--- src/rtl/multicycle_control_pkg.sv ---
// Shared definitions for the teaching-CPU control unit and its datapath:
// opcodes, FSM states, instruction field positions and the control-word layout.
package multicycle_control_pkg;

  typedef enum logic [1:0] {
    OP_ADD = 2'b00,
    OP_LW  = 2'b01,
    OP_SW  = 2'b10,
    OP_JMP = 2'b11
  } opcode_t;

  typedef enum logic [2:0] {
    S_FETCH  = 3'd0,
    S_DECODE = 3'd1,
    S_EXEC   = 3'd2,
    S_MEM    = 3'd3,
    S_WB     = 3'd4
  } state_t;

  // Instruction word layout: [7:6] opcode, [5:4] rs, [3:2] rt, [1:0] rd/imm.
  localparam int OPC_MSB = 7;
  localparam int OPC_LSB = 6;
  localparam int RS_MSB  = 5;
  localparam int RS_LSB  = 4;
  localparam int RT_MSB  = 3;
  localparam int RT_LSB  = 2;
  localparam int IMM_MSB = 1;
  localparam int IMM_LSB = 0;

  typedef struct packed {
    logic ir_write;
    logic pc_write;
    logic pc_src;
    logic alu_src_imm;
    logic reg_write;
    logic reg_dst_rd;
    logic mem_to_reg;
    logic mem_req;
    logic mem_we;
    logic busy;
  } ctrl_t;

  function automatic opcode_t opcode_of(input logic [7:0] instr);
    return opcode_t'(instr[OPC_MSB:OPC_LSB]);
  endfunction

endpackage

--- src/rtl/multicycle_control_if.sv ---
// Control bus between the multi-cycle controller (master) and the datapath /
// data-memory side (slave).
interface multicycle_control_if #(
  parameter int CNT_W = 8
);
  logic             run;
  logic [7:0]       instr;
  logic             mem_ready;
  logic             ir_write;
  logic             pc_write;
  logic             pc_src;
  logic             alu_src_imm;
  logic             reg_write;
  logic             reg_dst_rd;
  logic             mem_to_reg;
  logic             mem_req;
  logic             mem_we;
  logic             busy;
  logic [CNT_W-1:0] retired;

  modport master (
    input  run, instr, mem_ready,
    output ir_write, pc_write, pc_src, alu_src_imm, reg_write, reg_dst_rd,
           mem_to_reg, mem_req, mem_we, busy, retired
  );

  modport slave (
    output run, instr, mem_ready,
    input  ir_write, pc_write, pc_src, alu_src_imm, reg_write, reg_dst_rd,
           mem_to_reg, mem_req, mem_we, busy, retired
  );
endinterface

--- src/rtl/multicycle_control_retire_counter.sv ---
// Retired-instruction counter: synchronous enable, asynchronous clear,
// wraps naturally at 2^CNT_W.
module retire_counter #(
  parameter int CNT_W = 8
) (
  input  logic             clk,
  input  logic             reset,
  input  logic             en,
  output logic [CNT_W-1:0] count
);

  // NOTE: sequential state is updated with non-blocking assignments only, so
  // every flop samples pre-edge values regardless of block evaluation order.
  always_ff @(posedge clk or posedge reset) begin
    if (reset) begin
      count <= '0;
    end else if (en) begin
      count <= count + CNT_W'(1);
    end
  end

endmodule

--- src/rtl/multicycle_control.sv ---
// Multi-cycle control unit: FETCH/DECODE/EXEC/MEM/WB sequencing for the
// 4-opcode 8-bit CPU, datapath control decode, memory handshake, retire count.
module multicycle_control
  import multicycle_control_pkg::*;
#(
  parameter int CNT_W = 8
) (
  input  logic                 clk,
  input  logic                 reset,
  multicycle_control_if.master bus
);

  state_t           state;
  opcode_t          ir_op;
  ctrl_t            ctrl;
  logic             fetch_go;
  logic             retire;
  logic [CNT_W-1:0] retired_count;

  // The only path from run into the outputs; instr never reaches them.
  assign fetch_go = bus.run & ~reset;

  always_ff @(posedge clk or posedge reset) begin
    if (reset) begin
      state <= S_FETCH;
      ir_op <= OP_ADD;
    end else begin
      case (state)
        S_FETCH: begin
          if (bus.run) begin
            ir_op <= opcode_of(bus.instr);
            state <= S_DECODE;
          end
        end
        S_DECODE: state <= S_EXEC;
        S_EXEC: begin
          case (ir_op)
            OP_ADD:       state <= S_WB;
            OP_LW, OP_SW: state <= S_MEM;
            default:      state <= S_FETCH;
          endcase
        end
        S_MEM: begin
          if (bus.mem_ready) begin
            state <= (ir_op == OP_LW) ? S_WB : S_FETCH;
          end
        end
        S_WB:    state <= S_FETCH;
        default: state <= S_FETCH;
      endcase
    end
  end

  // Output decode from the registered state and IR opcode; state resets
  // asynchronously, so mem_req falls as soon as reset rises.
  always_comb begin
    // NOTE: defaulting the whole control word first keeps every path fully
    // assigned, so no latch can be inferred from a missed case arm.
    ctrl      = '0;
    ctrl.busy = 1'b1;
    case (state)
      S_FETCH: begin
        ctrl.ir_write = fetch_go;
        ctrl.pc_write = fetch_go;
        ctrl.busy     = fetch_go;
      end
      S_EXEC: begin
        case (ir_op)
          OP_LW, OP_SW: ctrl.alu_src_imm = 1'b1;
          OP_JMP: begin
            ctrl.pc_write = 1'b1;
            ctrl.pc_src   = 1'b1;
          end
          default: ;
        endcase
      end
      S_MEM: begin
        ctrl.mem_req = 1'b1;
        ctrl.mem_we  = (ir_op == OP_SW);
      end
      S_WB: begin
        ctrl.reg_write  = 1'b1;
        ctrl.reg_dst_rd = (ir_op == OP_ADD);
        ctrl.mem_to_reg = (ir_op == OP_LW);
      end
      default: ;
    endcase
  end

  assign retire = (state == S_WB)
                | ((state == S_EXEC) && (ir_op == OP_JMP))
                | ((state == S_MEM) && bus.mem_ready && (ir_op == OP_SW));

  retire_counter #(.CNT_W(CNT_W)) u_retire_counter (
    .clk   (clk),
    .reset (reset),
    .en    (retire),
    .count (retired_count)
  );

  assign bus.ir_write    = ctrl.ir_write;
  assign bus.pc_write    = ctrl.pc_write;
  assign bus.pc_src      = ctrl.pc_src;
  assign bus.alu_src_imm = ctrl.alu_src_imm;
  assign bus.reg_write   = ctrl.reg_write;
  assign bus.reg_dst_rd  = ctrl.reg_dst_rd;
  assign bus.mem_to_reg  = ctrl.mem_to_reg;
  assign bus.mem_req     = ctrl.mem_req;
  assign bus.mem_we      = ctrl.mem_we;
  assign bus.busy        = ctrl.busy;
  assign bus.retired     = retired_count;

endmodule

--- src/flat_wrapper.sv ---
// flat-port wrapper written by rule: the top's interface ports become plain ports
module multicycle_control_flat import multicycle_control_pkg::*;
#(
  parameter int CNT_W = 8
)
  (clk, reset, bus_run, bus_instr, bus_mem_ready, bus_ir_write, bus_pc_write, bus_pc_src, bus_alu_src_imm, bus_reg_write, bus_reg_dst_rd, bus_mem_to_reg, bus_mem_req, bus_mem_we, bus_busy, bus_retired);
  multicycle_control_if #(.CNT_W(CNT_W)) bus_i ();
  input  logic clk;
  input  logic reset;
  input wire logic [$bits(bus_i.run)-1:0] bus_run;
  input wire logic [$bits(bus_i.instr)-1:0] bus_instr;
  input wire logic [$bits(bus_i.mem_ready)-1:0] bus_mem_ready;
  output wire logic [$bits(bus_i.ir_write)-1:0] bus_ir_write;
  output wire logic [$bits(bus_i.pc_write)-1:0] bus_pc_write;
  output wire logic [$bits(bus_i.pc_src)-1:0] bus_pc_src;
  output wire logic [$bits(bus_i.alu_src_imm)-1:0] bus_alu_src_imm;
  output wire logic [$bits(bus_i.reg_write)-1:0] bus_reg_write;
  output wire logic [$bits(bus_i.reg_dst_rd)-1:0] bus_reg_dst_rd;
  output wire logic [$bits(bus_i.mem_to_reg)-1:0] bus_mem_to_reg;
  output wire logic [$bits(bus_i.mem_req)-1:0] bus_mem_req;
  output wire logic [$bits(bus_i.mem_we)-1:0] bus_mem_we;
  output wire logic [$bits(bus_i.busy)-1:0] bus_busy;
  output wire logic [$bits(bus_i.retired)-1:0] bus_retired;
  assign bus_i.run = bus_run;
  assign bus_i.instr = bus_instr;
  assign bus_i.mem_ready = bus_mem_ready;
  assign bus_ir_write = bus_i.ir_write;
  assign bus_pc_write = bus_i.pc_write;
  assign bus_pc_src = bus_i.pc_src;
  assign bus_alu_src_imm = bus_i.alu_src_imm;
  assign bus_reg_write = bus_i.reg_write;
  assign bus_reg_dst_rd = bus_i.reg_dst_rd;
  assign bus_mem_to_reg = bus_i.mem_to_reg;
  assign bus_mem_req = bus_i.mem_req;
  assign bus_mem_we = bus_i.mem_we;
  assign bus_busy = bus_i.busy;
  assign bus_retired = bus_i.retired;
  multicycle_control #(.CNT_W(CNT_W)) u_core (.clk(clk), .reset(reset), .bus(bus_i));
endmodule
--- config.mk ---
export PLATFORM = asap7
export DESIGN_NAME = multicycle_control_flat
export DESIGN_NICKNAME = d
export VERILOG_FILES = /design/src/rtl/multicycle_control_pkg.sv /design/src/rtl/multicycle_control_if.sv /design/src/rtl/multicycle_control_retire_counter.sv /design/src/rtl/multicycle_control.sv /design/src/flat_wrapper.sv
export SDC_FILE = /design/constraint.sdc
export NUM_CORES = 1
export LEC_CHECK = 0
export BUFFER_PORTS_ARGS = -buffer_cell BUFx2_ASAP7_75t_R
export CORE_MARGIN = 1
export CORE_UTILIZATION = 45
export CORNER = TC
export DETAILED_ROUTE_END_ITERATION = 10
export PLACE_DENSITY = 0.8
export SYNTH_ARGS = -nofsm -noshare
export SYNTH_HDL_FRONTEND = slang
export SYNTH_HIERARCHICAL = 1
export SYNTH_MINIMUM_KEEP_SIZE = 0
export SYNTH_SLANG_ARGS = --single-unit
--- constraint.sdc ---
# times in ps, capacitances in fF
create_clock -name clk -period 265 [get_ports clk]
set_input_delay 13.25 -clock clk [delete_from_list [all_inputs] [get_ports clk]]
set_output_delay 13.25 -clock clk [all_outputs]
set_load 0.5 [all_outputs]
==> metrics.cfg, run 1 <==
[logic_synthesis]
yosys_warnings=34
syn_area_per_cell_sq_um=0.136
synth_area_leader_cell=DFFASRHQNx1
synthAdderAreaFrac_pct=0
synth_comb_area_leader=simple AND/OR/NAND/NOR gates
yosys.area.top_type_share_pct=43.8
synth_cells=83
synth-xor-area-share_pct=11.9
synth_seq_area_share_pct=43.8
syn-cell-area_sq_um=11.3
synth_cell_types=24
ys_top_cells_by_area=DFFASRHQNx1 44%, AND3x1 7.8%, AO21x1 6.2%, INVx1 6.2%, XNOR2x1 6.2%
synth_compound_area_share_pct=10.9
synth_simple_gate_area_share_pct=25.3
synth_seq_cells=13

[clock_tree]
cts_tree=done
h-tree-depth=1
clkLatencyLatePin_ps=42
cts_buffers=3
cts_sinks=13
cts_root_buf=BUFx2
clock_path_buffers=2
cts.clk_slew.worst_paths_ps=25

[global_route]
gr-total-overflow=0
grt_max_degree=9
grt_pass1_wl_microns=377
grt_usage_pct=5.86
grt_pass1_vias=897

[worst_setup_path]
cpPeakStageDelay_ps=65
timing.rr.start=u_core/state[0]
crit_type=reg -> reg
critPathRequiredTime_ps=288
crit_slowest_cell=DFFASRHQNx1
arrival_ps=285
startpoint_type=flop
crit_path_frequent_cell=INVx2
crit_path_cell_trace=BUFx3 -> INVx2 -> AND3x1 -> OR2x2 -> AO21x2 -> INVx2 -> OR5x1 -> XNOR2x1
end_kind=flop
crit_start=u_core/state[0]
path_buf_inv=3
critPathMaxFanout=5
path_delay_family=simple AND/OR/NAND/NOR gates

[die]
die_h_microns=7.00
core_sq_um=24.1
die_w_microns=7.00
initial_core_util_pct=46.6
io_pins=30
dieArea_sq_um=49.0
fp-row-count=18

[final_layout]
final_util_pct=68.1
syn_to_final_growth_pct=46.1
design_area_sq_um=16.4
layout_commonest_cell=BUFx2
layout-drive-gt1-share_pct=50.4
final_cell_mix=30 x BUFx2, 16 x BUFx3, 14 x INVx1
fillerInstances=130
fin_cells=175
final_nets=152
diodes=0

[place]
place_ws_ps=12.6
placed_cells=160
gp_congestion=0.496
numPortBuffers=23
dp.final_hpwl_microns=174
placed_cell_area_sq_um=15.1

[sta]
rsz0062_at_grt=true
hold_violations=0
final_period_minus_worst_setup_slack_ps=262
maxSlewViolCount=0
fmax_ghz=3.81
worst_pin_slew_ps=68.3
finalSetupViolCount=0
tns_ps=0
fin_ws_ps=2.83
fin_skew_ps=4.03
slew_headroom_pct=78.7
timing.final.crit_share_pct=98.9

[routing]
wirelength_microns=222
drc=0
firstDrtPassIters=2
drt-vias-per-instance=5.24
ant_nets=0
drt_iter0_drc=2
route.detailed.wl_per_inst_microns=1.27
vias=917

[hold_path]
hp-start=bus_run
min_path_type=in -> reg

[job]
maxCapViolCount=0

[power_and_ir_drop]
vdd_drop_max_uv=9010
total_leakage_power_nw=12.5
powerDensity_mw_per_mm2=24400

[status]
status=complete, no violations

state kept, by name, summed over array words and instances, names as in the netlist:
| register | flops |
|---|---|
| u_core/u_retire_counter/count | 8 |
| u_core/state | 3 |
| u_core/ir_op | 2 |
layout make-up:
type / instances / area (sq um) / share of cell area [%]
multi-input cells: 50 / 5.53 / 33.6
flip-flops and latches: 13 / 4.93 / 30.0
repair buffers: 42 / 3.30 / 20.0
well taps: 36 / 1.05 / 6.38
inverters: 17 / 0.787 / 4.79
tie cells: 13 / 0.569 / 3.46
clock buffers: 4 / 0.292 / 1.77
metrics by stage:
step / total power [mW] / hold WS [ps]
finish: 0.401 / 9.96
global route: 0.417 / 8.78
CTS: 0.389 / 8.45
detailed placement: 0.345 / 26.7
global placement: 0.342 / 25.9
floorplan: 0.273 / 4.97
worst paths after layout:
path	end	slack, ps	depth (start not counted)
min in group asynchronous	u_core/state[0]	10	4
worst max-delay path	u_core/u_retire_counter/count[6]	3	8
worst min-delay path	u_core/ir_op[1]	10	3
max in group asynchronous	u_core/u_retire_counter/count[7]	227	4
worst max register to register	u_core/u_retire_counter/count[6]	3	8
worst min register to register	u_core/u_retire_counter/count[4]	64	1
synthesized netlist by cell type:
| master | count |
|---|---|
| AND2x2 | 4 |
| AND3x1 | 10 |
| AND3x2 | 1 |
| AND3x4 | 1 |
| AND4x1 | 1 |
| AND4x2 | 1 |
| AND5x1 | 1 |
| AO21x1 | 8 |
| BUFx2 | 1 |
| DFFASRHQNx1 | 13 |
| INVx1 | 16 |
| INVx2 | 1 |
| NAND2x1 | 1 |
| NOR2x1 | 1 |
| OA211x2 | 1 |
| OA21x2 | 4 |
| OR2x2 | 3 |
| OR4x1 | 3 |
| OR4x2 | 1 |
| OR5x1 | 1 |
| TIEHIx1 | 2 |
| XNOR2x1 | 4 |
| XNOR2x2 | 3 |
| XOR2x2 | 1 |
power by group:
group | leakage (nW) | total (mW) | switching (mW) | internal (mW)
clock | 0.273 | 0.0336 | 0.0182 | 0.0153
combinational | 9.96 | 0.249 | 0.0992 | 0.150
sequential | 2.27 | 0.118 | 0.0253 | 0.0927
kinds of logic (layout without fill, tap and decap cells):
family	Yosys count	count (layout)
xor+xnor	8	8
buf+inv	18	63
flops	13	13
other cells	2	13
simple gates	29	29
compound gates	13	13
worst register-to-register path, stage by stage (launching register included):
cell and delay [ps]:
DFFASRHQNx1 65, BUFx3 27, INVx2 9, AND3x1 24, OR2x2 19, AO21x2 27
INVx2 14, OR5x1 44, XNOR2x1 14
per-layer routing:
metal  GRT usage, %  vias to the layer above  wire (microns)
M7                0                        -               0
M6                0                        0               0
M5             2.41                        0               8
M4             2.02                       16              17
M3             12.2                       48             122
M2             12.0                      489              74
M1                -                      364               -
timing repair:
action / CTS / global route
gates resized for setup: 0 / 2
pin swaps: 0 / 4
setup endpoints to repair: 1 / 4
gates cloned: 0 / 0
hold buffers: 4 / 0
setup buffers: 4 / 3
hold endpoints to repair: 15 / 0
No activity file was read; power rests on OpenSTA's default activity.
==> run 2: changes to the inputs <==
--- a/config.mk
+++ b/config.mk
@@ -5,12 +5,13 @@
 export SDC_FILE = /design/constraint.sdc
 export NUM_CORES = 1
 export LEC_CHECK = 0
+export ABC_AREA = 1
 export BUFFER_PORTS_ARGS = -buffer_cell BUFx2_ASAP7_75t_R
 export CORE_MARGIN = 1
-export CORE_UTILIZATION = 45
+export CORE_UTILIZATION = 47
 export CORNER = TC
 export DETAILED_ROUTE_END_ITERATION = 10
-export PLACE_DENSITY = 0.8
+export PLACE_DENSITY = 0.78
 export SYNTH_ARGS = -nofsm -noshare
 export SYNTH_HDL_FRONTEND = slang
 export SYNTH_HIERARCHICAL = 1
==> metrics.cfg, run 2 <==
[status]
status=complete, no violations  ; unchanged

[clock_tree]
cts_buffers=3  ; unchanged
h-tree-depth=1  ; unchanged
clock_path_buffers=2  ; unchanged
cts.clk_slew.worst_paths_ps=28  ; was 25 ps
cts_sinks=13  ; unchanged
cts_tree=done  ; unchanged
cts_root_buf=BUFx2  ; unchanged
clkLatencyLatePin_ps=43  ; was 42 ps

[worst_setup_path]
critPathRequiredTime_ps=294  ; was 288 ps
crit_type=reg -> reg  ; unchanged
arrival_ps=289  ; was 285 ps
end_kind=flop  ; unchanged
path_buf_inv=2  ; was 3
cp-endpoint=u_core/u_retire_counter/count[3]  ; was u_core/u_retire_counter/count[6]
r2r_setup_slack_ps=5  ; was 3 ps
cp_num_cells=8  ; unchanged
timing.rr.start=u_core/state[0]  ; unchanged
crit_start=u_core/state[0]  ; unchanged
startpoint_type=flop  ; unchanged
crit_slowest_cell=DFFASRHQNx1  ; unchanged
reg2regPathDepth=8  ; unchanged
r2r-end=u_core/u_retire_counter/count[3]  ; was u_core/u_retire_counter/count[6]
path_delay_family=simple AND/OR/NAND/NOR gates  ; unchanged
critPathMaxFanout=6  ; was 5
crit_path_cell_trace=BUFx6f -> NAND3x1 -> INVx2 -> AOI21x1 -> NAND2x2 -> NAND3x2 -> NOR2x1 -> XOR2x2  ; was BUFx3 -> INVx2 -> AND3x1 -> OR2x2 -> AO21x2 -> INVx2 -> OR5x1 -> XNOR2x1
cpPeakStageDelay_ps=63  ; was 65 ps

[logic_synthesis]
synth_seq_area_share_pct=35.4  ; was 43.8%
yosys.area.top_type_share_pct=35.4  ; was 43.8%
synth_seq_cells=13  ; unchanged
ys_top_cells_by_area=DFFASRHQNx1 35%, AOI21x1 8.4%, NOR2x1 8.2%, NAND2x1 6.9%, NAND3x1 5.8%  ; was DFFASRHQNx1 44%, AND3x1 7.8%, AO21x1 6.2%, INVx1 6.2%, XNOR2x1 6.2%
syn-cell-area_sq_um=13.9  ; was 11.3 sq um
synth-async-reset-ratio_pct=100  ; unchanged
syn_area_per_cell_sq_um=0.134  ; was 0.136 sq um
synth_cell_types=24  ; unchanged
synth-main-ff-cell=DFFASRHQNx1  ; unchanged
synth_common_cells=17 x INVx1, 13 x DFFASRHQNx1, 13 x NOR2x1, 11 x NAND2x1, 10 x AOI21x1  ; was 16 x INVx1, 13 x DFFASRHQNx1, 10 x AND3x1, 8 x AO21x1
synth_area_leader_cell=DFFASRHQNx1  ; unchanged
yosys_warnings=34  ; unchanged
synth_cells=104  ; was 83
synth_most_common_cell=INVx1  ; unchanged

[final_layout]
syn_to_final_growth_pct=41.7  ; was 46.1%
diodes=0  ; unchanged
regMostFlops=u_core/u_retire_counter/count  ; unchanged
largest_reg_flops=8  ; unchanged
design_area_sq_um=19.7  ; was 16.4 sq um
layout-drive-gt1-share_pct=46.3  ; was 50.4%
final_nets=177  ; was 152
final_cell_mix=33 x BUFx2, 17 x INVx1, 14 x BUFx3  ; was 30 x BUFx2, 16 x BUFx3, 14 x INVx1
final_util_pct=71.2  ; was 68.1%
reg.largest.list=u_core/u_retire_counter/count: 8 flops, u_core/state: 3 flops, u_core/ir_op: 2 flops  ; unchanged
layout_commonest_cell=BUFx2  ; unchanged

[die]
io_pins=30  ; unchanged
initial_core_util_pct=50.3  ; was 46.6%
dieArea_sq_um=55.4  ; was 49.0 sq um
fp-row-count=19  ; was 18
core_sq_um=27.7  ; was 24.1 sq um
die_h_microns=7.44  ; was 7.00 microns
die_w_microns=7.44  ; was 7.00 microns

[place]
dp.final_hpwl_microns=199  ; was 174 microns
numPortBuffers=23  ; unchanged
gp_congestion=0.490  ; was 0.496
place_ws_ps=-0.201  ; was 12.6 ps
placed_cell_area_sq_um=18.2  ; was 15.1 sq um

[power_and_ir_drop]
vdd_drop_max_uv=11600  ; was 9010 uV
total_leakage_power_nw=15.1  ; was 12.5 nW
powerDensity_mw_per_mm2=23800  ; was 24,400 mW/mm^2

[sta]
final_period_minus_worst_setup_slack_ps=260  ; was 262 ps
rsz0062_at_grt=true  ; unchanged
slew_headroom_pct=78.6  ; was 78.7%
fmax_ghz=3.85  ; was 3.81 GHz
finalSetupViolCount=0  ; unchanged
timing.final.crit_share_pct=98.1  ; was 98.9%
fin_ws_ps=5.07  ; was 2.83 ps
worst_pin_slew_ps=68.3  ; about the same
hold_violations=0  ; unchanged
fin_skew_ps=1.86  ; was 4.03 ps
maxSlewViolCount=0  ; unchanged
timing.hold.ws_ps=1.16  ; was 9.96 ps

[routing]
wirelength_microns=245  ; was 222 microns
wl_m2_microns=88  ; was 74 microns
firstDrtPassIters=2  ; unchanged
drt_iter0_drc=11  ; was 2
ant_nets=0  ; unchanged
vias=982  ; was 917
drt-vias-per-instance=4.86  ; was 5.24
route.detailed.wl_per_inst_microns=1.21  ; was 1.27 microns
drc=0  ; unchanged
wl_m4_microns=18  ; was 17 microns
wl_m3_microns=125  ; was 122 microns

[job]
maxCapViolCount=0  ; unchanged

[global_route]
grt_max_degree=9  ; unchanged
gr-total-overflow=0  ; unchanged
grt_pass1_wl_microns=416  ; was 377 microns
grt_pass1_vias=981  ; was 897
grt_usage_pct=5.93  ; was 5.86%

[hold_path]
min_path_type=in -> async  ; was in -> reg

run 2: worst register-to-register path, delay by kind of cell (launching register included):
kind | cells | stage delay (ps)
xor gates and xnor gates | 1 | 35
buffers and inverters | 2 | 39
AOI/OAI and AO/OA | 1 | 18
and+or+nand+nor | 4 | 89
DFF | 1 | 63
run 2: repair_timing:
action | CTS | global route
setup buffers | 5 | 0
endpoints found under the hold margin | 15 | 1
pin swaps | 6 | 2
hold buffers | 6 | 1
setup endpoints to repair | 3 | 5
gates resized for setup | 0 | 2
run 2: kinds of logic (layout without fill, tap and decap cells):
group / count (synthesis) / count (layout) / share of synthesized area, %
other: 2 / 13 / 0.628
and+or+nand+nor: 44 / 44 / 36.8
AOI/OAI and AO/OA: 12 / 12 / 10.1
xor gates and xnor gates: 6 / 6 / 7.02
buffers and inverters: 27 / 76 / 10.2
DFF: 13 / 13 / 35.4
run 2: worst min path at each step:
stage,to,start,slack [ps]
6_report,u_core/u_retire_counter/count[0],reset,1
5_1_grt,u_core/u_retire_counter/count[0],reset,2
4_1_cts,u_core/state[0],bus_mem_ready,0.3
3_5_place_dp,u_core/ir_op[0],reset,34
3_3_place_gp,u_core/ir_op[0],reset,33
2_1_floorplan,u_core/ir_op[0],reset,4
run 2: power breakdown:
group | switching (mW) | internal, mW
Sequential | 0.0278 | 0.0935
Clock | 0.0218 | 0.0274
Combinational | 0.156 | 0.142
Total | 0.206 | 0.263
run 2: cell type report:
type                            count  area [sq um]
Clock buffer                        4         0.423
Fill cell                         147          7.98
Inverter                           26          1.33
Multi-Input combinational cell     62          7.67
Sequential cell                    13          4.93
Tap cell                           38          1.11
Tie cell                           13         0.569
Timing Repair Buffer               46          3.70
run 2: through the flow:
step                      instances  power, mW  TNS (ps)
after floorplan                 115      0.315     -27.1
after global placement          186      0.388         0
after detailed placement        186      0.393    -0.201
after CTS                       201      0.466         0
after global routing            202      0.486     -8.42
final                           202      0.469         0
run 2: layer usage:
layer | part of all wire, % | track usage [%]
M2 | 36 | 11.4
M3 | 51 | 12.1
M4 | 7.3 | 1.96
M5 | 5.3 | 3.62
M6 | 0 | 0
M7 | 0 | 0
==> run 3: changes to the inputs <==
--- a/config.mk
+++ b/config.mk
@@ -6,11 +6,12 @@
 export NUM_CORES = 1
 export LEC_CHECK = 0
 export ABC_AREA = 1
-export BUFFER_PORTS_ARGS = -buffer_cell BUFx2_ASAP7_75t_R
 export CORE_MARGIN = 1
-export CORE_UTILIZATION = 47
+export CORE_UTILIZATION = 55
 export CORNER = TC
+export CTS_CLUSTER_DIAMETER = 5
 export DETAILED_ROUTE_END_ITERATION = 10
+export DONT_BUFFER_PORTS = 1
 export PLACE_DENSITY = 0.78
 export SYNTH_ARGS = -nofsm -noshare
 export SYNTH_HDL_FRONTEND = slang
==> metrics.cfg, run 3 (same netlist as run 2, synthesis figures left out) <==
[status]
status=complete, no violations  ; unchanged

[clock_tree]
cts_sinks=13  ; unchanged
clkLatencyLatePin_ps=42  ; was 43 ps
cts_buffers=3  ; unchanged
cts_root_buf=BUFx2  ; unchanged
cts.clk_slew.worst_paths_ps=26  ; was 28 ps
clock_path_buffers=2  ; unchanged
h-tree-depth=1  ; unchanged
cts_resized=0  ; unchanged
cts_tree=done  ; unchanged

[place]
place_ws_ps=1.40  ; was -0.201 ps
placed_cell_area_sq_um=16.6  ; was 18.2 sq um
dp.final_hpwl_microns=191  ; was 199 microns
numPortBuffers=0  ; was 23
placed_cells=163  ; was 186
gp_congestion=0.511  ; was 0.490

[power_and_ir_drop]
power_uw=445  ; was 469 uW
vdd_drop_max_uv=10200  ; was 11,600 uV
powerDensity_mw_per_mm2=24000  ; was 23,800 mW/mm^2
total_leakage_power_nw=13.4  ; was 15.1 nW

[sta]
worst_pin_slew_ps=68.1  ; was 68.3 ps
maxSlewViolCount=0  ; unchanged
fin_skew_ps=2.55  ; was 1.86 ps
hold_violations=0  ; unchanged
timing.final.crit_share_pct=99.4  ; was 98.1%
finalSetupViolCount=0  ; unchanged
timing.hold.ws_ps=6.70  ; was 1.16 ps
rsz0062_at_grt=true  ; unchanged
final_period_minus_worst_setup_slack_ps=263  ; was 260 ps
tns_ps=0  ; unchanged
fmax_ghz=3.80  ; was 3.85 GHz
slew_headroom_pct=78.7  ; was 78.6%
fin_ws_ps=1.51  ; was 5.07 ps

[die]
dieArea_sq_um=49.4  ; was 55.4 sq um
initial_core_util_pct=57.7  ; was 50.3%
fp-row-count=18  ; was 19
die_w_microns=7.03  ; was 7.44 microns
io_pins=30  ; unchanged
core_sq_um=24.1  ; was 27.7 sq um
die_h_microns=7.03  ; was 7.44 microns

[worst_setup_path]
reg2regPathDepth=8  ; unchanged
crit_type=reg -> reg  ; unchanged
r2r-end=u_core/u_retire_counter/count[3]  ; unchanged
timing.rr.start=u_core/state[2]  ; was u_core/state[0]
crit_start=u_core/state[2]  ; was u_core/state[0]
startpoint_type=flop  ; unchanged
end_kind=flop  ; unchanged
arrival_ps=290  ; was 289 ps
r2r_setup_slack_ps=2  ; was 5 ps
critPathMaxFanout=6  ; unchanged
critPathRequiredTime_ps=292  ; was 294 ps

[final_layout]
layout_commonest_cell=BUFx3  ; was BUFx2
layout-drive-gt1-share_pct=40.0  ; was 46.3%
syn_to_final_growth_pct=33.0  ; was 41.7%
largest_reg_flops=8  ; unchanged
regMostFlops=u_core/u_retire_counter/count  ; unchanged
fin_cells=186  ; was 202
final_util_pct=76.7  ; was 71.2%
diodes=0  ; unchanged
final_cell_mix=18 x BUFx3, 17 x INVx1, 16 x BUFx2  ; was 33 x BUFx2, 17 x INVx1, 14 x BUFx3
design_area_sq_um=18.5  ; was 19.7 sq um
final_nets=163  ; was 177
reg.largest.list=u_core/u_retire_counter/count: 8 flops, u_core/state: 3 flops, u_core/ir_op: 2 flops  ; unchanged

[hold_path]
min_path_type=in -> reg  ; was in -> async
hp-start=bus_run
worstHoldEndpoint=u_core/state[2]
hold_depth=4

[routing]
wl_m4_microns=27  ; was 18 microns
vias=976  ; was 982
drt_iter0_drc=3  ; was 11
ant_nets=0  ; unchanged
wirelength_microns=249  ; was 245 microns
route.detailed.wl_per_inst_microns=1.34  ; was 1.21 microns
wl_m2_microns=79  ; was 88 microns
drt-vias-per-instance=5.25  ; was 4.86
firstDrtPassIters=2  ; unchanged
drc=0  ; unchanged
wl_m3_microns=133  ; was 125 microns

[global_route]
grt_pass1_wl_microns=419  ; was 416 microns
grt_max_degree=9  ; unchanged
grt_usage_pct=6.69  ; was 5.93%
gr-total-overflow=0  ; unchanged
grt_pass1_vias=999  ; was 981

[job]
maxCapViolCount=0  ; unchanged

-- run 3: changes by cell type in the layout (fill, tap and decap cells not counted), sizes merged --
cell,before,now
BUF,50,36
-- run 3: per-layer routing --
layer | vias to the layer above | GRT usage (%) | part of all wire [%]
M1 | 383 | - | -
M2 | 527 | 11.9 | 32
M3 | 50 | 15.2 | 53
M4 | 16 | 3.45 | 11
M5 | 0 | 1.89 | 3.6
M6 | 0 | 0 | 0
M7 | - | 0 | 0
-- run 3: how the worst max path moves through the flow --
stage / depth (start not counted) / endpoint
6_report: 8 / u_core/u_retire_counter/count[3]
2_1_floorplan: 8 / u_core/u_retire_counter/count[3]
5_1_grt: 8 / u_core/u_retire_counter/count[3]
3_3_place_gp: 7 / u_core/u_retire_counter/count[3]
4_1_cts: 7 / u_core/u_retire_counter/count[3]
3_5_place_dp: 7 / u_core/u_retire_counter/count[3]
-- run 3: power by group --
group	switching (mW)	internal, mW	leakage [nW]
registers	0.0278	0.0936	2.29
logic	0.149	0.126	10.6
clock network	0.0205	0.0274	0.512
-- run 3: critical path, stage by stage (launching register included) --
cell,delay (ps)
DFFASRHQNx1,68
BUFx3,29
INVx3,11
NOR3x2,14
NAND3x1,23
NAND2x2,16
NAND3x2,30
NOR2x1,18
XOR2x2,35
-- run 3: layout make-up --
type | count | area (sq um)
multi-input cells | 62 | 7.55
flip-flops and latches | 13 | 4.93
fillers | 119 | 5.63
well taps | 36 | 1.05
tie cells | 13 | 0.569
inverters | 26 | 1.33
clock buffers | 4 | 0.423
repair buffers | 32 | 2.67
-- run 3: timing repair --
action | CTS | global route
hold buffers | 13 | 0
setup buffers | 5 | 1
pin swaps | 4 | 4
hold endpoints to repair | 17 | 0
setup endpoints to repair | 1 | 7
